This run uses the ASAP7 PDK with modified .lib files. The gates' delay, capacitance and power values were changed, so the results differ from those of the original ASAP7. The other PDK files (.lef, .gds, wire RC) are unchanged.

## src/rtl/grid_video_gen.sv

```systemverilog
// grid_video_gen: runtime-programmable raster timing that draws a GRID_W x GRID_H cell bitmap and a blinking cursor.
// Pipeline: counter state -> stage 0 decode -> stage 1 colour/pins (two clocks, all outputs aligned).
module grid_video_gen #(
  parameter int            TW          = 12,
  parameter int            GRID_W      = 40,
  parameter int            GRID_H      = 25,
  parameter int            CELL_LOG2   = 4,
  parameter int            BLINK_FR    = 30,
  parameter logic          SYNC_POL    = 1'b1,
  parameter logic [23:0]   C_ALIVE     = 24'hFFFFFF,
  parameter logic [23:0]   C_DEAD      = 24'h000000,
  parameter logic [23:0]   C_BG        = 24'h202020,
  parameter logic [23:0]   C_CURS      = 24'hFF0000,
  parameter logic [TW-1:0] RST_H_TOTAL = TW'(799),
  parameter logic [TW-1:0] RST_H_SYNC  = TW'(95),
  parameter logic [TW-1:0] RST_H_START = TW'(141),
  parameter logic [TW-1:0] RST_H_END   = TW'(781),
  parameter logic [TW-1:0] RST_V_TOTAL = TW'(524),
  parameter logic [TW-1:0] RST_V_SYNC  = TW'(1),
  parameter logic [TW-1:0] RST_V_START = TW'(34),
  parameter logic [TW-1:0] RST_V_END   = TW'(514)
) (
  input  logic                     clk,
  input  logic                     reset_n,
  input  logic [TW-1:0]            h_total,
  input  logic [TW-1:0]            h_sync,
  input  logic [TW-1:0]            h_start,
  input  logic [TW-1:0]            h_end,
  input  logic [TW-1:0]            v_total,
  input  logic [TW-1:0]            v_sync,
  input  logic [TW-1:0]            v_start,
  input  logic [TW-1:0]            v_end,
  input  logic                     timing_load,
  input  logic [GRID_W*GRID_H-1:0] vecteur_map,
  input  logic [TW-1:0]            cursor_x,
  input  logic [TW-1:0]            cursor_y,
  input  logic                     cursor_en,
  output logic                     vga_hs,
  output logic                     vga_vs,
  output logic                     vga_de,
  output logic [7:0]               vga_r,
  output logic [7:0]               vga_g,
  output logic [7:0]               vga_b,
  output logic                     frame_start,
  output logic                     timing_busy
);

  localparam int MAP_N = GRID_W * GRID_H;
  localparam int IW    = (MAP_N > 1) ? $clog2(MAP_N) : 1;
  localparam int BW    = (BLINK_FR > 1) ? $clog2(BLINK_FR) : 1;
  localparam logic [TW-1:0] GW_T       = TW'(GRID_W);
  localparam logic [TW-1:0] GH_T       = TW'(GRID_H);
  localparam logic [BW-1:0] BLINK_LAST = BW'(BLINK_FR - 1);

  typedef struct packed {
    logic [TW-1:0] ht, hs, hb, he, vt, vs, vb, ve;
  } timing_t;

  localparam timing_t TIMING_RST = {RST_H_TOTAL, RST_H_SYNC, RST_H_START, RST_H_END,
                                    RST_V_TOTAL, RST_V_SYNC, RST_V_START, RST_V_END};

  timing_t          act_r, pend_r, in_s;
  logic             busy_r;
  logic [TW-1:0]    h_cnt_r, v_cnt_r;
  logic [MAP_N-1:0] map_r;
  logic [BW-1:0]    blink_cnt_r;
  logic             phase_r;
  logic             wrap_s;

  logic [TW-1:0]        x_s, y_s, col_s, row_s;
  logic [IW-1:0]        idx_s;
  logic [CELL_LOG2-1:0] x_lo_s, y_lo_s;
  logic                 hs_s, vs_s, de_s, fs_s, in_grid_s, alive_s, edge_s, curs_s;

  logic        hs0_r, vs0_r, de0_r, fs0_r, curs0_r, grid0_r, alive0_r;
  logic [23:0] rgb_s;

  assign in_s   = {h_total, h_sync, h_start, h_end, v_total, v_sync, v_start, v_end};
  assign wrap_s = (h_cnt_r == act_r.ht) && (v_cnt_r == act_r.vt);
  assign timing_busy = busy_r;

  // Raster counters, shadow timing swap, map snapshot and blink phase; all frame-boundary work happens at wrap.
  always_ff @(posedge clk or negedge reset_n) begin
    if (!reset_n) begin
      h_cnt_r     <= {TW{1'b0}};
      v_cnt_r     <= {TW{1'b0}};
      act_r       <= TIMING_RST;
      pend_r      <= {($bits(timing_t)){1'b0}};
      busy_r      <= 1'b0;
      map_r       <= {MAP_N{1'b0}};
      blink_cnt_r <= {BW{1'b0}};
      phase_r     <= 1'b1;
    end else begin
      if (h_cnt_r == act_r.ht) begin
        h_cnt_r <= {TW{1'b0}};
        if (v_cnt_r == act_r.vt) v_cnt_r <= {TW{1'b0}};
        else                     v_cnt_r <= v_cnt_r + TW'(1);
      end else begin
        h_cnt_r <= h_cnt_r + TW'(1);
      end
      if (wrap_s && busy_r) act_r <= pend_r;
      // A load on the wrap cycle itself stays pending for the following frame.
      if (timing_load) begin
        pend_r <= in_s;
        busy_r <= 1'b1;
      end else if (wrap_s) begin
        busy_r <= 1'b0;
      end
      if (wrap_s) begin
        map_r <= vecteur_map;
        if (blink_cnt_r == BLINK_LAST) begin
          blink_cnt_r <= {BW{1'b0}};
          phase_r     <= ~phase_r;
        end else begin
          blink_cnt_r <= blink_cnt_r + BW'(1);
        end
      end
    end
  end

  // Stage 0 decode from the current counter state and active timing.
  always_comb begin
    hs_s      = (h_cnt_r <= act_r.hs);
    vs_s      = (v_cnt_r <= act_r.vs);
    de_s      = (h_cnt_r >= act_r.hb) && (h_cnt_r < act_r.he) &&
                (v_cnt_r >= act_r.vb) && (v_cnt_r < act_r.ve);
    fs_s      = (h_cnt_r == {TW{1'b0}}) && (v_cnt_r == {TW{1'b0}});
    x_s       = h_cnt_r - act_r.hb;
    y_s       = v_cnt_r - act_r.vb;
    col_s     = x_s >> CELL_LOG2;
    row_s     = y_s >> CELL_LOG2;
    x_lo_s    = x_s[CELL_LOG2-1:0];
    y_lo_s    = y_s[CELL_LOG2-1:0];
    in_grid_s = (col_s < GW_T) && (row_s < GH_T);
    idx_s     = IW'({{TW{1'b0}}, row_s} * (2*TW)'(GRID_W) + {{TW{1'b0}}, col_s});
    if (in_grid_s) alive_s = map_r[idx_s];
    else           alive_s = 1'b0;
    edge_s    = (x_lo_s == {CELL_LOG2{1'b0}}) || (&x_lo_s) ||
                (y_lo_s == {CELL_LOG2{1'b0}}) || (&y_lo_s);
    // in_grid_s already rejects an off-grid cursor position.
    curs_s    = cursor_en && phase_r && in_grid_s &&
                (col_s == cursor_x) && (row_s == cursor_y) && edge_s;
  end

  // Stage 0 pipeline registers.
  always_ff @(posedge clk or negedge reset_n) begin
    if (!reset_n) begin
      hs0_r    <= 1'b0;
      vs0_r    <= 1'b0;
      de0_r    <= 1'b0;
      fs0_r    <= 1'b0;
      curs0_r  <= 1'b0;
      grid0_r  <= 1'b0;
      alive0_r <= 1'b0;
    end else begin
      hs0_r    <= hs_s;
      vs0_r    <= vs_s;
      de0_r    <= de_s;
      fs0_r    <= fs_s;
      curs0_r  <= curs_s;
      grid0_r  <= in_grid_s;
      alive0_r <= alive_s;
    end
  end

  // Colour priority: blanking, cursor outline, grid cell, background.
  always_comb begin
    rgb_s = 24'h000000;
    if (!de0_r)        rgb_s = 24'h000000;
    else if (curs0_r)  rgb_s = C_CURS;
    else if (grid0_r)  rgb_s = alive0_r ? C_ALIVE : C_DEAD;
    else               rgb_s = C_BG;
  end

  // Stage 1 output pins with sync polarity applied.
  always_ff @(posedge clk or negedge reset_n) begin
    if (!reset_n) begin
      vga_hs      <= ~SYNC_POL;
      vga_vs      <= ~SYNC_POL;
      vga_de      <= 1'b0;
      vga_r       <= 8'h00;
      vga_g       <= 8'h00;
      vga_b       <= 8'h00;
      frame_start <= 1'b0;
    end else begin
      vga_hs      <= ~(hs0_r ^ SYNC_POL);
      vga_vs      <= ~(vs0_r ^ SYNC_POL);
      vga_de      <= de0_r;
      {vga_r, vga_g, vga_b} <= rgb_s;
      frame_start <= fs0_r;
    end
  end

endmodule
```

## config.mk

```make
export PLATFORM = asap7
export DESIGN_NAME = grid_video_gen
export DESIGN_NICKNAME = d
export VERILOG_FILES = /design/src/rtl/grid_video_gen.sv
export SDC_FILE = /design/constraint.sdc
export NUM_CORES = 2
export LEC_CHECK = 0
export BUFFER_PORTS_ARGS = -buffer_cell BUFx4_ASAP7_75t_R
export CAP_MARGIN = 20
export CORE_ASPECT_RATIO = 0.8
export CORE_UTILIZATION = 61
export CORNER = TC
export DETAILED_ROUTE_END_ITERATION = 8
export PLACE_DENSITY_LB_ADDON = 0.2
export SETUP_SLACK_MARGIN = 10.0
export SLEW_MARGIN = 20
export SYNTH_ARGS = -nofsm -noshare
export SYNTH_HDL_FRONTEND = slang
export SYNTH_SLANG_ARGS = --single-unit
export TC_NLDM_LIB_FILES = /design/modified/asap7sc7p5t_AO_RVT_TT_nldm_211120.lib /design/modified/asap7sc7p5t_INVBUF_RVT_TT_nldm_220122.lib /design/modified/asap7sc7p5t_OA_RVT_TT_nldm_211120.lib /design/modified/asap7sc7p5t_SIMPLE_RVT_TT_nldm_211120.lib /design/modified/asap7sc7p5t_SEQ_RVT_TT_nldm_220123.lib
```

## constraint.sdc

```tcl
# times in ps, capacitances in fF
create_clock -name clk -period 1950 [get_ports clk]
set_input_delay 390 -clock clk [delete_from_list [all_inputs] [get_ports clk]]
set_output_delay 390 -clock clk [all_outputs]
set_load 2 [all_outputs]
```

## asap7_excerpts/config.mk

```make
# Some lines of asap7/config.mk
# The design's config.mk overrides what is set with ?=.
export DONT_USE_CELLS          = *x1p*_ASAP7* *xp*_ASAP7*
export DONT_USE_CELLS          += SDF* ICG*
export IO_PLACER_H             ?= M4
export IO_PLACER_V             ?= M5
export MIN_ROUTING_LAYER       ?= M2
export MIN_CLK_ROUTING_LAYER   ?= M4
export MAX_ROUTING_LAYER       ?= M7
```

## asap7_excerpts/tech.lef

```lef
# Some lines of asap7/lef/asap7_tech_1x_201209.lef
LAYER M1
  TYPE ROUTING ;
  DIRECTION VERTICAL ;
  PITCH 0.036 ;
  WIDTH 0.018 ;
END M1
LAYER M2
  TYPE ROUTING ;
  DIRECTION HORIZONTAL ;
  WIDTH 0.018 ;
  PITCH 0.045 0.036 ;
END M2
LAYER M3
  TYPE ROUTING ;
  DIRECTION VERTICAL ;
  PITCH 0.036 ;
  WIDTH 0.018 ;
END M3
LAYER M4
  TYPE ROUTING ;
  DIRECTION HORIZONTAL ;
  PITCH 0.048 ;
  WIDTH 0.024 ;
END M4
LAYER M5
  TYPE ROUTING ;
  DIRECTION VERTICAL ;
  PITCH 0.048 ;
  WIDTH 0.024 ;
END M5
LAYER M6
  TYPE ROUTING ;
  DIRECTION HORIZONTAL ;
  PITCH 0.064 ;
  WIDTH 0.032 ;
END M6
LAYER M7
  TYPE ROUTING ;
  DIRECTION VERTICAL ;
  PITCH 0.064 ;
  WIDTH 0.032 ;
  TYPE ROUTING ;
  DIRECTION VERTICAL ;
END M7
# Some lines of asap7/lef/asap7sc7p5t_28_R_1x_220121a.lef
SITE asap7sc7p5t
  CLASS CORE ;
  SIZE 0.054 BY 0.270 ;
END asap7sc7p5t
```

## asap7_excerpts/setRC.tcl

```tcl
# Some lines of asap7/setRC.tcl
# Resistance in kohm and capacitance in fF, per um of wire. Final timing uses extracted values instead.
set_layer_rc -layer M2 -resistance 4.62311E-02 -capacitance 1.84542E-01
set_layer_rc -layer M3 -resistance 3.63251E-02 -capacitance 1.53955E-01
set_layer_rc -layer M4 -resistance 2.03083E-02 -capacitance 1.89434E-01
set_layer_rc -layer M5 -resistance 1.93005E-02 -capacitance 1.71593E-01
set_layer_rc -layer M6 -resistance 1.18619E-02 -capacitance 1.76146E-01
set_layer_rc -layer M7 -resistance 1.25311E-02 -capacitance 1.47030E-01
set_wire_rc -signal -resistance 3.23151E-02 -capacitance 1.73323E-01
set_wire_rc -clock -resistance 5.13971E-02 -capacitance 1.44549E-01
```

## asap7_excerpts/modified/cells.lib

```liberty
/* Modified .lib (not the original ASAP7 values) */
/* An excerpt, not the whole library; the values are the modified ones that the flow read. Cells:
   for some kinds of gate, the type with the most instances after synthesis. Some cells of the worst
   setup path after synthesis are included. Some of that path's arcs have their delay table, with
   only the index points near the path's slews and loads. Where several tables fit an arc's edges,
   the slowest sets its delay; tables that set no delay on this path are left out. The other tables
   are samples, cut to their first index points. All files have the units and conditions of the
   first. Other cells, attributes and tables are omitted. */
/* /design/modified/asap7sc7p5t_AO_RVT_TT_nldm_211120.lib (modified) */
library (asap7sc7p5t_AO_RVT_TT_nldm_211120) {
  delay_model : table_lookup;
  capacitive_load_unit (1,ff);
  leakage_power_unit : "1pW";
  time_unit : "1ps";
  voltage_unit : "1V";
  input_threshold_pct_fall : 50;
  input_threshold_pct_rise : 50;
  nom_voltage : 0.7;
  output_threshold_pct_fall : 50;
  output_threshold_pct_rise : 50;
  slew_lower_threshold_pct_fall : 10;
  slew_lower_threshold_pct_rise : 10;
  slew_upper_threshold_pct_fall : 90;
  slew_upper_threshold_pct_rise : 90;
  lu_table_template (delay_template_7x7_x1) {
    variable_1 : input_net_transition;
    variable_2 : total_output_net_capacitance;
  }
  power_lut_template (power_template_7x7_x1) {
    variable_1 : input_transition_time;
    variable_2 : total_output_net_capacitance;
  }
  cell (AO21x1_ASAP7_75t_R) {
    area : 0.08748;
    leakage_power () {
      value : 82.5064;
    }
    pin (Y) {
      direction : output;
      function : "(A1 * A2) + (B)";
      max_capacitance : 46.08;
      internal_power () {
        related_pin : "B";
        when : "(!A1 * !A2)";
        rise_power (power_template_7x7_x1) {
          index_1 ("5, 10, 20");
          index_2 ("0.72, 1.44, 2.88");
          values ( \
            "0.137458, 0.142971, 0.147485", \
            "0.1318, 0.137002, 0.141682", \
            "0.126257, 0.130641, 0.136547" \
          );
        }
      }
    }
    pin (A1) {
      direction : input;
      capacitance : 0.533784;
      rise_capacitance : 0.533784;
      fall_capacitance : 0.52558;
    }
    pin (A2) {
      direction : input;
      capacitance : 0.547219;
      rise_capacitance : 0.547219;
      fall_capacitance : 0.546826;
    }
    pin (B) {
      direction : input;
      capacitance : 0.547908;
      rise_capacitance : 0.54193;
      fall_capacitance : 0.547908;
    }
  }
  cell (AO22x1_ASAP7_75t_R) {
    area : 0.13122;
    pin (Y) {
      direction : output;
      function : "(A1 * A2) + (B1 * B2)";
      max_capacitance : 46.08;
      timing () {
        related_pin : "B2";
        timing_sense : positive_unate;
        timing_type : combinational;
        when : "(!A1 * A2 * B1)";
        cell_fall (delay_template_7x7_x1) {
          index_1 ("10, 20");
          index_2 ("2.88, 5.76");
          values ( \
            "26.0668, 33.5379", \
            "28.3852, 35.9288" \
          );
        }
      }
    }
    pin (A1) {
      direction : input;
      capacitance : 0.358355;
      rise_capacitance : 0.358355;
      fall_capacitance : 0.357827;
    }
    pin (A2) {
      direction : input;
      capacitance : 0.392233;
      rise_capacitance : 0.388089;
      fall_capacitance : 0.392233;
    }
    pin (B1) {
      direction : input;
      capacitance : 0.381055;
      rise_capacitance : 0.381055;
      fall_capacitance : 0.375925;
    }
    pin (B2) {
      direction : input;
      capacitance : 0.406504;
      rise_capacitance : 0.406504;
      fall_capacitance : 0.406309;
    }
  }
}
/* /design/modified/asap7sc7p5t_INVBUF_RVT_TT_nldm_220122.lib (modified) */
library (asap7sc7p5t_INVBUF_RVT_TT_nldm_211120) {
  lu_table_template (delay_template_7x7_x1) {
    variable_1 : input_net_transition;
    variable_2 : total_output_net_capacitance;
  }
  cell (BUFx2_ASAP7_75t_R) {
    area : 0.0729;
    leakage_power () {
      value : 95.4982;
    }
    pin (Y) {
      direction : output;
      function : "A";
      max_capacitance : 92.16;
      timing () {
        related_pin : "A";
        timing_sense : positive_unate;
        timing_type : combinational;
        cell_rise (delay_template_7x7_x1) {
          index_1 ("5, 10, 20");
          index_2 ("1.44, 2.88, 5.76");
          values ( \
            "13.8827, 16.6007, 21.4986", \
            "15.3399, 18.0009, 22.9885", \
            "17.9882, 20.6672, 25.5434" \
          );
        }
      }
    }
    pin (A) {
      direction : input;
      capacitance : 0.65182;
      rise_capacitance : 0.65182;
      fall_capacitance : 0.651761;
    }
  }
  cell (INVx1_ASAP7_75t_R) {
    area : 0.04374;
    leakage_power () {
      value : 17.9056;
    }
    pin (Y) {
      direction : output;
      function : "!A";
      max_capacitance : 46.08;
      timing () {
        related_pin : "A";
        timing_sense : negative_unate;
        timing_type : combinational;
        cell_fall (delay_template_7x7_x1) {
          index_1 ("20, 40");
          index_2 ("0.72, 1.44");
          values ( \
            "8.48912, 11.2344", \
            "11.146, 14.971" \
          );
        }
      }
    }
    pin (A) {
      direction : input;
      capacitance : 0.607529;
      rise_capacitance : 0.607529;
      fall_capacitance : 0.607254;
    }
  }
}
/* /design/modified/asap7sc7p5t_OA_RVT_TT_nldm_211120.lib (modified) */
library (asap7sc7p5t_OA_RVT_TT_nldm_211120) {
  lu_table_template (delay_template_7x7_x1) {
    variable_1 : input_net_transition;
    variable_2 : total_output_net_capacitance;
  }
  cell (OA211x2_ASAP7_75t_R) {
    area : 0.11664;
    leakage_power () {
      value : 66.5473;
    }
    pin (Y) {
      direction : output;
      function : "(A1 * B * C) + (A2 * B * C)";
      max_capacitance : 92.16;
    }
    pin (A1) {
      direction : input;
      capacitance : 0.53202;
      rise_capacitance : 0.526604;
      fall_capacitance : 0.53202;
    }
    pin (A2) {
      direction : input;
      capacitance : 0.56343;
      rise_capacitance : 0.56315;
      fall_capacitance : 0.56343;
    }
    pin (B) {
      direction : input;
      capacitance : 0.429255;
      rise_capacitance : 0.429255;
      fall_capacitance : 0.422428;
    }
    pin (C) {
      direction : input;
      capacitance : 0.440855;
      rise_capacitance : 0.440855;
      fall_capacitance : 0.431483;
    }
  }
  cell (OAI22x1_ASAP7_75t_R) {
    area : 0.1458;
    pin (Y) {
      direction : output;
      function : "(!A1 * !A2) + (!B1 * !B2)";
      max_capacitance : 46.08;
      timing () {
        related_pin : "A2";
        timing_sense : negative_unate;
        timing_type : combinational;
        when : "(!A1 * B1 * !B2)";
        cell_rise (delay_template_7x7_x1) {
          index_1 ("10, 20");
          index_2 ("0.72, 1.44");
          values ( \
            "8.05292, 10.141", \
            "10.132, 12.3072" \
          );
        }
      }
    }
    pin (A1) {
      direction : input;
      capacitance : 1.16659;
      rise_capacitance : 1.1491;
      fall_capacitance : 1.16659;
    }
    pin (A2) {
      direction : input;
      capacitance : 1.31694;
      rise_capacitance : 1.31694;
      fall_capacitance : 1.31486;
    }
    pin (B1) {
      direction : input;
      capacitance : 1.06684;
      rise_capacitance : 1.06501;
      fall_capacitance : 1.06684;
    }
    pin (B2) {
      direction : input;
      capacitance : 1.22275;
      rise_capacitance : 1.22275;
      fall_capacitance : 1.20587;
    }
  }
}
/* /design/modified/asap7sc7p5t_SIMPLE_RVT_TT_nldm_211120.lib (modified) */
library (asap7sc7p5t_SIMPLE_RVT_TT_nldm_211120) {
  lu_table_template (delay_template_7x7_x1) {
    variable_1 : input_net_transition;
    variable_2 : total_output_net_capacitance;
  }
  power_lut_template (power_template_7x7_x1) {
    variable_1 : input_transition_time;
    variable_2 : total_output_net_capacitance;
  }
  cell (AND3x1_ASAP7_75t_R) {
    area : 0.08748;
    leakage_power () {
      value : 48.3648;
    }
    pin (Y) {
      direction : output;
      function : "(A * B * C)";
      max_capacitance : 46.08;
      timing () {
        related_pin : "A";
        timing_sense : positive_unate;
        timing_type : combinational;
        cell_rise (delay_template_7x7_x1) {
          index_1 ("5, 10");
          index_2 ("0.72, 1.44, 2.88");
          values ( \
            "14.6751, 17.2094, 21.5433", \
            "15.5433, 18.1092, 22.3934" \
          );
        }
      }
    }
    pin (A) {
      direction : input;
      capacitance : 0.636935;
      rise_capacitance : 0.63623;
      fall_capacitance : 0.636935;
    }
    pin (B) {
      direction : input;
      capacitance : 0.597256;
      rise_capacitance : 0.597256;
      fall_capacitance : 0.584389;
    }
    pin (C) {
      direction : input;
      capacitance : 0.596473;
      rise_capacitance : 0.596473;
      fall_capacitance : 0.582419;
    }
  }
  cell (MAJx2_ASAP7_75t_R) {
    area : 0.13122;
    leakage_power () {
      value : 100.287;
    }
    pin (Y) {
      direction : output;
      function : "(A * B) + (A * C) + (B * C)";
      max_capacitance : 92.16;
      timing () {
        related_pin : "C";
        timing_sense : positive_unate;
        timing_type : combinational;
        when : "(!A * B)";
        cell_fall (delay_template_7x7_x1) {
          index_1 ("10, 20, 40");
          index_2 ("1.44, 2.88, 5.76");
          values ( \
            "35.3347, 39.7082, 46.9084", \
            "38.8755, 43.2501, 50.4496", \
            "45.2908, 49.6515, 56.8731" \
          );
        }
      }
    }
    pin (A) {
      direction : input;
      capacitance : 0.53188;
      rise_capacitance : 0.531556;
      fall_capacitance : 0.53188;
    }
    pin (B) {
      direction : input;
      capacitance : 1.00366;
      rise_capacitance : 0.995705;
      fall_capacitance : 1.00366;
    }
    pin (C) {
      direction : input;
      capacitance : 0.853519;
      rise_capacitance : 0.853519;
      fall_capacitance : 0.852778;
    }
  }
  cell (NAND2x1_ASAP7_75t_R) {
    area : 0.08748;
    leakage_power () {
      value : 57.4784;
    }
    pin (Y) {
      direction : output;
      function : "(!A) + (!B)";
      max_capacitance : 46.08;
      timing () {
        related_pin : "B";
        timing_sense : negative_unate;
        timing_type : combinational;
        cell_rise (delay_template_7x7_x1) {
          index_1 ("80, 160, 320");
          index_2 ("0.72, 1.44, 2.88");
          values ( \
            "16.6654, 21.1806, 28.0733", \
            "23.1124, 29.1811, 38.6555", \
            "32.7899, 40.6885, 53.837" \
          );
        }
      }
    }
    pin (A) {
      direction : input;
      capacitance : 1.14861;
      rise_capacitance : 1.14861;
      fall_capacitance : 1.10661;
    }
    pin (B) {
      direction : input;
      capacitance : 1.14878;
      rise_capacitance : 1.14706;
      fall_capacitance : 1.14878;
    }
  }
  cell (NOR2x1_ASAP7_75t_R) {
    area : 0.08748;
    leakage_power () {
      value : 29.5426;
    }
    pin (Y) {
      direction : output;
      function : "(!A * !B)";
      max_capacitance : 46.08;
      timing () {
        related_pin : "A";
        timing_sense : negative_unate;
        timing_type : combinational;
        cell_rise (delay_template_7x7_x1) {
          index_1 ("5, 10");
          index_2 ("0.72, 1.44");
          values ( \
            "6.17244, 8.03836", \
            "7.17242, 9.05307" \
          );
        }
      }
      internal_power () {
        related_pin : "B";
        rise_power (power_template_7x7_x1) {
          index_1 ("5, 10");
          index_2 ("0.72, 1.44");
          values ( \
            "0.328437, 0.334873", \
            "0.318024, 0.327928" \
          );
        }
      }
    }
    pin (A) {
      direction : input;
      capacitance : 1.26171;
      rise_capacitance : 1.21432;
      fall_capacitance : 1.26171;
    }
    pin (B) {
      direction : input;
      capacitance : 1.28165;
      rise_capacitance : 1.28165;
      fall_capacitance : 1.27853;
    }
  }
  cell (OR3x1_ASAP7_75t_R) {
    area : 0.08748;
    leakage_power () {
      value : 64.2112;
    }
    pin (Y) {
      direction : output;
      function : "(A) + (B) + (C)";
      max_capacitance : 46.08;
      timing () {
        related_pin : "C";
        timing_sense : positive_unate;
        timing_type : combinational;
        cell_fall (delay_template_7x7_x1) {
          index_1 ("10, 20, 40, 80");
          index_2 ("0.72, 1.44, 2.88");
          values ( \
            "26.4573, 29.7304, 35.1451", \
            "28.3579, 31.6264, 37.0187", \
            "31.7139, 35.0146, 40.4442", \
            "36.5192, 39.9602, 45.5784" \
          );
        }
      }
    }
    pin (A) {
      direction : input;
      capacitance : 0.526443;
      rise_capacitance : 0.526443;
      fall_capacitance : 0.524577;
    }
    pin (B) {
      direction : input;
      capacitance : 0.492225;
      rise_capacitance : 0.482151;
      fall_capacitance : 0.492225;
    }
    pin (C) {
      direction : input;
      capacitance : 0.49248;
      rise_capacitance : 0.481466;
      fall_capacitance : 0.49248;
    }
  }
  cell (TIEHIx1_ASAP7_75t_R) {
    area : 0.04374;
    leakage_power () {
      value : 0.36827;
    }
    pin (H) {
      direction : output;
      function : "1";
    }
  }
  cell (XNOR2x2_ASAP7_75t_R) {
    area : 0.16038;
    leakage_power () {
      value : 179.768;
    }
    pin (Y) {
      direction : output;
      function : "(A * B) + (!A * !B)";
      max_capacitance : 92.16;
      timing () {
        related_pin : "A";
        timing_sense : negative_unate;
        timing_type : combinational;
        when : "!B";
        cell_rise (delay_template_7x7_x1) {
          index_1 ("10, 20");
          index_2 ("1.44, 2.88, 5.76");
          values ( \
            "35.4229, 39.2947, 46.3389", \
            "38.3875, 42.2551, 49.2889" \
          );
        }
      }
    }
    pin (A) {
      direction : input;
      capacitance : 1.08937;
      rise_capacitance : 1.0846;
      fall_capacitance : 1.08937;
    }
    pin (B) {
      direction : input;
      capacitance : 1.05319;
      rise_capacitance : 1.05319;
      fall_capacitance : 0.936062;
    }
  }
}
/* /design/modified/asap7sc7p5t_SEQ_RVT_TT_nldm_220123.lib (modified) */
library (asap7sc7p5t_SEQ_RVT_TT_nldm_220123) {
  lu_table_template (delay_template_7x7) {
    variable_1 : input_net_transition;
    variable_2 : total_output_net_capacitance;
  }
  power_lut_template (passive_power_template_7x1) {
    variable_1 : input_transition_time;
  }
  cell (DFFASRHQNx1_ASAP7_75t_R) {
    area : 0.37908;
    leakage_power () {
      value : 100.994;
    }
    pin (QN) {
      direction : output;
      function : "IQN";
      max_capacitance : 46.08;
      timing () {
        related_pin : "CLK";
        timing_sense : non_unate;
        timing_type : rising_edge;
        cell_rise (delay_template_7x7) {
          index_1 ("5, 10");
          index_2 ("2.88, 5.76, 11.52");
          values ( \
            "46.1511, 56.1672, 73.4048", \
            "47.3786, 57.3953, 74.6331" \
          );
        }
      }
    }
    pin (CLK) {
      direction : input;
      capacitance : 0.476786;
      rise_capacitance : 0.476786;
      fall_capacitance : 0.474929;
      internal_power () {
        when : "(!D * !RESETN * !SETN * !QN)";
        rise_power (passive_power_template_7x1) {
          index_1 ("5, 10");
          values ( \
            "0.485965, 0.480677" \
          );
        }
      }
    }
    pin (D) {
      direction : input;
      capacitance : 0.578529;
      rise_capacitance : 0.578529;
      fall_capacitance : 0.575518;
    }
    pin (RESETN) {
      direction : input;
      capacitance : 0.761984;
      rise_capacitance : 0.761984;
      fall_capacitance : 0.759444;
    }
    pin (SETN) {
      direction : input;
      capacitance : 1.11183;
      rise_capacitance : 1.10956;
      fall_capacitance : 1.11183;
    }
    ff (IQN,IQNN) {
      clear : "!SETN";
      clocked_on : "CLK";
      next_state : "!D";
      preset : "!RESETN";
    }
  }
}
```

Results with the modified .lib:
## Yosys cells after proc, flatten, opt, wreduce, memory -nomap -nowiden

Index checks and enable logic that the tools add are counted.

| storage, ports and cells | value |
|---|---|
| flip-flop bits (word level) | 1258 |
| input bits | 1124 |
| output and inout port bits | 29 |
| word-level logic and storage cells | 93 |

| operators by class | value |
|---|---|
| add/subtract/negate cells | 6 |
| multipliers | 1 |
| magnitude comparators | 9 |
| equality and inequality tests | 5 |
| multiplexer cells | 12 |
| bitwise gates (word level) | 1 |
| reduce and logical (&&, ||, !) cells | 23 |

Operators with widths:

| kind | number |
|---|---|
| 24-bit two-way mux | 4 |
| 12-bit by 1-bit adder with 12-bit output (second input constant) | 2 |
| 12-bit equality test | 2 |
| 8-bit by 12-bit equality test with 1-bit output | 2 |
| 12-bit greater-or-equal comparator | 2 |
| 12-bit <= comparator | 2 |
| 12-bit logical NOT | 2 |
| 12-bit less-than comparator | 2 |
| 12-bit two-way mux | 2 |
| 12-bit subtractor | 2 |
| 1-bit logical AND | 12 |
| 10-bit by 11-bit less-than comparator with 1-bit output (second input constant) | 1 |
| 10-bit by 8-bit adder with 10-bit output | 1 |
| 1-bit binary-select mux with 10-bit select | 1 |
| 4-bit logical NOT | 2 |
| 8-bit by 5-bit less-than comparator with 1-bit output (second input constant) | 1 |
| 8-bit by 6-bit less-than comparator with 1-bit output (second input constant) | 1 |
| 8-bit by 3-bit multiplier with 7-bit output (second input constant) | 1 |
| 4-bit AND reduction | 2 |
| 5-bit by 1-bit adder with 5-bit output (second input constant) | 1 |
| 5-bit equality test (second input constant) | 1 |
| 5-bit two-way mux | 1 |
| 1-bit two-way mux | 4 |
| 1-bit logical OR | 3 |
| other kinds (3) | 3 |

## Depth between registers and ports, before layout

| depth | value |
|---|---|
| depth in word-level cells | 7 |
| gate-level depth with buffers | 21 |
| mapped depth without buffers | 20 |

## Worst setup path after synthesis

No wires, ideal clock.

| path | value |
|---|---|
| path type | reg-to-reg |
| start point | register act_r[13] (netlist bit) |
| end point | register alive0_r |
| library setup time | 15.0 ps |
| arrival time | 710.6 ps |
| data required time | 1935.0 ps |
| setup slack | 1224.4 ps |
| cell stages (with the launch flop) | 20 |
| path buffers | 0 |
| period minus slack after synthesis | 725.6 ps |
| cell sequence | DFFASRHQNx1 > INVx1 > AO22x1 > AO221x1 > AO32x1 > OA211x2 > MAJx2 > MAJx2 > MAJx2 > XNOR2x2 > XNOR2x2 > FAx1 > NAND2x1 > XNOR2x2 > XNOR2x2 > XNOR2x2 > XNOR2x1 > XNOR2x1 > OR3x1 > OAI22x1 |

| between the ends | value |
|---|---|
| cells in the longest elaborated chain, start to end | 6 |
| elaborated cells on any way between the ends | 8 |
| those cells by class | 2 x add/sub; 1 x mul; 1 x order compare; 3 x mux; 1 x reduce/logical |

Ends and longest elaborated chain:

| item | RTL line | RTL |
|---|---|---|
| start, declared | 62 | `timing_t act_r, pend_r, in_s;` |
| start signal, assigned | 101 | `if (wrap_s && busy_r) act_r <= pend_r;` |
| 12-bit subtractor * | 129 | `y_s = v_cnt_r - act_r.vb;` |
| 8-bit by 3-bit multiplier with 7-bit output | 135 | `idx_s = IW'({{TW{1'b0}}, row_s} * (2*TW)'(GRID_W) + {{TW{1'b0}}, col_s});` |
| 10-bit by 8-bit adder with 10-bit output | 135 |  |
| 1-bit binary-select mux with 10-bit select | 136 | `if (in_grid_s) alive_s = map_r[idx_s];` |
| 1-bit two-way mux (not written as such) | 136 |  |
| 1-bit two-way mux * | 136 |  |
| named net alive_s | 73 | `logic hs_s, vs_s, de_s, fs_s, in_grid_s, alive_s, edge_s, curs_s;` |
| end signal, assigned | 162 | `alive0_r <= alive_s;` |
| end, declared | 75 | `logic hs0_r, vs0_r, de0_r, fs0_r, curs0_r, grid0_r, alive0_r;` |

The timed path passes the listed nets; every way through them passes the cells marked *. The select of a mux whose other input is x is not followed.
A chain may end at the register's enable or synchronous reset.

## Worst setup path in the final report

| path | value |
|---|---|
| start point | register h_cnt_r[3] |
| end point | register map_r[911] |

| between the ends | value |
|---|---|
| cells in the longest elaborated chain, start to end | 2 |

Ends and longest elaborated chain:

| item | RTL line | RTL |
|---|---|---|
| start, declared | 64 | `logic [TW-1:0] h_cnt_r, v_cnt_r;` |
| start signal, assigned | 85 | `h_cnt_r <= {TW{1'b0}};` |
| start signal, assigned | 95 | `h_cnt_r <= {TW{1'b0}};` |
| start signal, assigned | 99 | `h_cnt_r <= h_cnt_r + TW'(1);` |
| 12-bit equality test | 79 | `assign wrap_s = (h_cnt_r == act_r.ht) && (v_cnt_r == act_r.vt);` |
| 1-bit logical AND | 79 |  |
| end signal, assigned | 90 | `map_r <= {MAP_N{1'b0}};` |
| end signal, assigned | 110 | `map_r <= vecteur_map;` |
| end, declared | 65 | `logic [MAP_N-1:0] map_r;` |

Every way passes these cells.

## Use of the excerpt's cells after synthesis

Cells by type:

| cell type | number | area of all instances (µm²) |
|---|---|---|
| AO21x1 | 1507 | 131.832 |
| DFFASRHQNx1 | 1238 | 469.301 |
| NOR2x1 | 1088 | 95.178 |
| BUFx2 | 542 | 39.512 |
| AND3x1 | 518 | 45.315 |
| NAND2x1 | 99 | 8.661 |
| INVx1 | 94 | 4.112 |
| OA211x2 | 74 | 8.631 |
| OR3x1 | 73 | 6.386 |
| AO22x1 | 66 | 8.661 |
| XNOR2x2 | 58 | 9.302 |
| MAJx2 | 38 | 4.986 |
| OAI22x1 | 5 | 0.729 |
| TIEHIx1 | 1 | 0.044 |
| other types (32) | 780 | 96.009 |
| all cells | 6181 | 928.659 |

## Slew, load and delay along the worst setup path after synthesis

No wires, ideal clock.

| launch | value |
|---|---|
| path type | reg-to-reg |
| launch clock arrival | 0.0 ps |

Arcs:

| cell type | arc | transitions | input slew (ps) | fanout | load capacitance (fF) | cell delay (ps) | output arrival (ps) |
|---|---|---|---|---|---|---|---|
| DFFASRHQNx1 | CLK -> QN | rise -> rise | 0.0 | 5 | 4.30 | 49.9 | 49.9 |
| INVx1 | A -> Y | rise -> fall | 36.3 | 2 | 0.94 | 11.8 | 61.6 |
| AO22x1 | B2 -> Y | fall -> fall | 12.7 | 5 | 3.65 | 28.7 | 90.3 |
| AO221x1 | A1 -> Y | fall -> fall | 23.0 | 1 | 0.48 | 23.9 | 114.2 |
| AO32x1 | A1 -> Y | fall -> fall | 8.1 | 1 | 0.43 | 19.8 | 134.0 |
| OA211x2 | C -> Y | fall -> fall | 7.6 | 2 | 1.94 | 27.1 | 161.1 |
| MAJx2 | C -> Y | fall -> fall | 11.9 | 2 | 1.94 | 37.5 | 198.7 |
| MAJx2 | C -> Y | fall -> fall | 17.2 | 2 | 1.94 | 39.4 | 238.1 |
| MAJx2 | C -> Y | fall -> fall | 17.2 | 2 | 1.94 | 39.4 | 277.5 |
| XNOR2x2 | A -> Y | fall -> rise | 17.2 | 3 | 2.69 | 40.9 | 318.4 |
| XNOR2x2 | A -> Y | rise -> fall | 20.9 | 1 | 1.63 | 45.9 | 364.3 |
| FAx1 | A -> SN | fall -> fall | 14.8 | 3 | 3.16 | 106.7 | 471.0 |
| NAND2x1 | B -> Y | fall -> rise | 83.5 | 1 | 1.05 | 19.1 | 490.0 |
| XNOR2x2 | B -> Y | rise -> fall | 20.8 | 1 | 0.94 | 43.4 | 533.5 |
| XNOR2x2 | B -> Y | fall -> rise | 12.1 | 1 | 1.05 | 34.5 | 567.9 |
| XNOR2x2 | B -> Y | rise -> fall | 13.6 | 1 | 1.70 | 43.5 | 611.5 |
| XNOR2x1 | B -> Y | fall -> fall | 15.2 | 1 | 1.70 | 28.4 | 639.8 |
| XNOR2x1 | B -> Y | fall -> fall | 21.7 | 2 | 1.64 | 30.7 | 670.5 |
| OR3x1 | C -> Y | fall -> fall | 22.5 | 1 | 1.31 | 31.5 | 702.0 |
| OAI22x1 | A2 -> Y | fall -> rise | 14.6 | 1 | 0.58 | 8.6 | 710.6 |

| at the end point | value |
|---|---|
| arrival time | 710.6 ps |
| data required time | 1935.0 ps |
| setup slack | 1224.4 ps |

Results with the modified .lib:
==> flow_metrics.tcl <==
set metrics [dict create \
    ys_ff_latch 1238 \
    cp_slowest_cell "OR5x1" \
    vias 71547 \
    cts_resized 0 \
    grt_pass1_wl_um 39700 \
    drtPass1Iterations 5 \
    tritoncts "done" \
    die_x_um 45.6 \
    synthCells 6181 \
    crit_buf_inv 6 \
    clk_latency_ps 88 \
    clock-sinks 1238 \
    synth_warnings 1 \
    leakagePower_nw 407 \
    crit_path_max_fanout 95 \
    cts_max_path_buffers 3 \
    first_global_vias 62601 \
    max_clock_freq_mhz 1230 \
    io_buffers 1152 \
    crit_chain "XOR2x2, OR4x1, OR5x1, OR5x1, NOR2x2, BUFx10, BUFx24, BUFx24, BUFx3, BUFx6f, BUFx24, NOR2x1, AO21x1" \
    peakVddDrop_mv 3.03 \
    die_area_um2 1680 \
    max_stage_delay_ps 102 \
    grt_usage_pct 19.3 \
    violations "max-slew violations" \
    required_ps 2026 \
    vias_per_cell 8.39 \
    status "complete, but fails checks" \
    yosysTopAreaCell "DFFASRHQNx1" \
    hold_viol 0 \
    start_kind "flip-flop" \
    rows 128 \
    io_pins 1153 \
    cp_common_cell "BUFx24" \
    drc 0 \
    maxSlewHeadroom_pct -9.34 \
    cts_max_level 2 \
    drt.antenna.violating_nets 0 \
    core_um2 1510 \
    crit_arrival_ps 889 \
    ys_seq_area_share_pct 50.5 \
    seq_area_um2 469 \
    multi_input_area_um2 414 \
    power_density_nw_per_um2 3720 \
    postCtsSetupRepairBufs 0 \
    wl_per_cell_um 3.29 \
    min_path_type "flip-flop to flip-flop" \
    place.gp.congestion 0.621 \
    cts_hold_buffers 0 \
    syn_area_per_cell_um2 0.150 \
    dieHeight_um 36.9 \
    crit_family "buffers and inverters" \
    ys.flop_type "DFFASRHQNx1" \
    r2r_slack_ps 1137 \
    grt_max_degree 205 \
    grt_setup_unrepaired "no" \
    layout.nets 9293 \
    endpoint_kind "flip-flop" \
    synth_area_um2 929 \
    area_growth_pct 20.6 \
    wl_um 28100 \
    antennaDiodeCount 0 \
    initialDrtViolationCount 3074 \
    skew_ps 13.3 \
    clk_pin_slew_worst_paths_ps 22 \
    async_reset_ff_share_pct 100 \
    initial_utilization_pct 61.7 \
    hpwl_um 20000 \
    drive_gt1_share_pct 23.2 \
    setup_tns_ps 0 \
    overflow 0 \
    cts_buffers 54 \
    synth.area.top_cells "DFFASRHQNx1, AO21x1, NOR2x1" \
    utilization_pct 74.3 \
    root_buffer "BUFx16f" \
    path_class "flip-flop to flip-flop" \
    finalSetupViolCount 0 \
    fin_total_pwr_mw 4.17 \
    fillers 7377 \
    cap_violations 0 \
    ys_types 46 \
    timing.final.crit_share_pct 41.7 \
    worstMarginPinSlew_ps 350 \
    slew_viol_final 44 \
    synth_top_area_share_pct 50.5 \
    fin_crit_ps 813 \
]
-- kinds of logic after synthesis --
group	count (synthesis)	synth area share (%)
compound gates	2125	23.0
simple gates	2017	19.1
flops	1238	50.5
buf+inv	652	4.86
xor+xnor	106	1.84
fa+ha+maj	42	0.625
other cells	1	0.00471
-- registers in the layout, indices dropped and copies added, names as in the netlist --
name and cells:
act_r 96, alive0_r 1, blink_cnt_r 5, curs0_r 1, de0_r 1, frame_start 1, fs0_r 1, grid0_r 1
h_cnt_r 12, hs0_r 1, map_r 1000, pend_r 96, phase_r 1, timing_busy 1, v_cnt_r 12, vga_b 2
vga_de 1, vga_hs 1, vga_r 2, vga_vs 1, vs0_r 1
-- per-layer routing --
metal | vias to the layer above | wire length, um | global-route usage, %
M7 | - | 5 | 0
M6 | 4 | 10 | 0
M5 | 14 | 2540 | 10.0
M4 | 1158 | 5340 | 8.08
M3 | 7871 | 12400 | 35.1
M2 | 38327 | 7730 | 43.7
M1 | 24173 | - | -
-- metrics by stage --
step	hold slack (ps)	instance area, um^2	instances	setup slack, ps
2_1_floorplan	33.1	983	7418	1224
3_3_place_gp	33.6	1080	8400	1160
3_5_place_dp	34.5	1080	8402	1151
4_1_cts	34.5	1110	8504	1144
5_1_grt	34.3	1120	8532	1121
6_report	33.8	1120	8532	1137
-- worst register-to-register path, stage delays in order, from the launching register on --
cell and delay, ps:
DFFASRHQNx1 71, XOR2x2 50, OR4x1 34, OR5x1 41, OR5x1 102, NOR2x2 63, BUFx10 43, BUFx24 32
BUFx24 36, BUFx3 117, BUFx6f 96, BUFx24 57, NOR2x1 50, AO21x1 18
-- power breakdown --
| group | internal (mW) | switching (mW) | total (mW) |
|---|---|---|---|
| Combinational | 1.20 | 0.948 | 2.14 |
| Sequential | 1.15 | 0.0472 | 1.19 |
| Clock | 0.551 | 0.279 | 0.831 |
| Total | 2.90 | 1.27 | 4.17 |
-- area by class of cell --
cell class,instances,share of cell area (%)
Clock inverter,20,0.234
Clock buffer,82,2.59
Multi-Input combinational cell,4290,37.0
Sequential cell,1238,41.9
Tie cell,1238,4.84
Tap cell,321,0.836
Inverter,99,0.396
Timing Repair Buffer,1244,12.2
-- path summary, 6_finish.rpt --
kind / start / depth (start not counted) / to
max: h_cnt_r[3]$_DFF_PN0_ / 13 / map_r[911]$_DFFE_PN0P_
min: hs0_r$_DFF_PN0_ / 1 / vga_hs$_DFF_PN0_
max reg2reg: h_cnt_r[3]$_DFF_PN0_ / 13 / map_r[911]$_DFFE_PN0P_
min reg2reg: hs0_r$_DFF_PN0_ / 1 / vga_hs$_DFF_PN0_
max in group asynchronous: reset_n / 4 / act_r[86]$_DFFE_PN1P_
min in group asynchronous: reset_n / 1 / map_r[830]$_DFFE_PN0P_
-- placed cells by master, fill, tap and decap left out, drive strengths merged, types with 62 or more instances in the layout --
| master | synthesis | routed |
|---|---|---|
| AO22 | 66 | 66 |
| XNOR2 | 62 | 62 |
| AOI21 | 125 | 125 |
| AND2 | 164 | 164 |
| DFFASRHQN | 1238 | 1238 |
| AO221 | 130 | 130 |
| NOR2 | 1088 | 1088 |
| AO21 | 1507 | 1507 |
| AND3 | 518 | 518 |
| NAND2 | 99 | 99 |
| INV | 99 | 115 |
| OA211 | 74 | 74 |
| OR3 | 73 | 73 |
| OA21 | 65 | 65 |
| TIEHI | 1 | 1238 |
| BUF | 553 | 1326 |
-- Yosys cell counts (2+ instances only) --
cell / n
AOI21x1: 125
OAI22x1: 5
INVx1: 94
AO211x2: 7
OR2x2: 18
AO21x1: 1507
OA211x2: 74
AO31x2: 4
OA33x2: 15
AND2x2: 164
NOR2x1: 1088
AOI22x1: 6
INVx2: 4
FAx1: 4
NAND3x1: 2
OA22x2: 34
XOR2x2: 44
XNOR2x2: 58
AO22x1: 66
AO32x1: 21
AO221x1: 130
OA21x2: 65
MAJx2: 38
AOI211x1: 18
OAI21x1: 18
AND5x1: 5
BUFx6f: 3
XNOR2x1: 4
AND4x1: 16
NAND2x1: 99
OA222x2: 13
DFFASRHQNx1: 1238
OR3x1: 73
OR5x1: 14
BUFx3: 7
AND3x1: 518
BUFx2: 542
NOR3x1: 2
OR4x1: 18
OA31x2: 5
AO33x2: 10
Note: power is estimated with default switching activity, not from simulation.
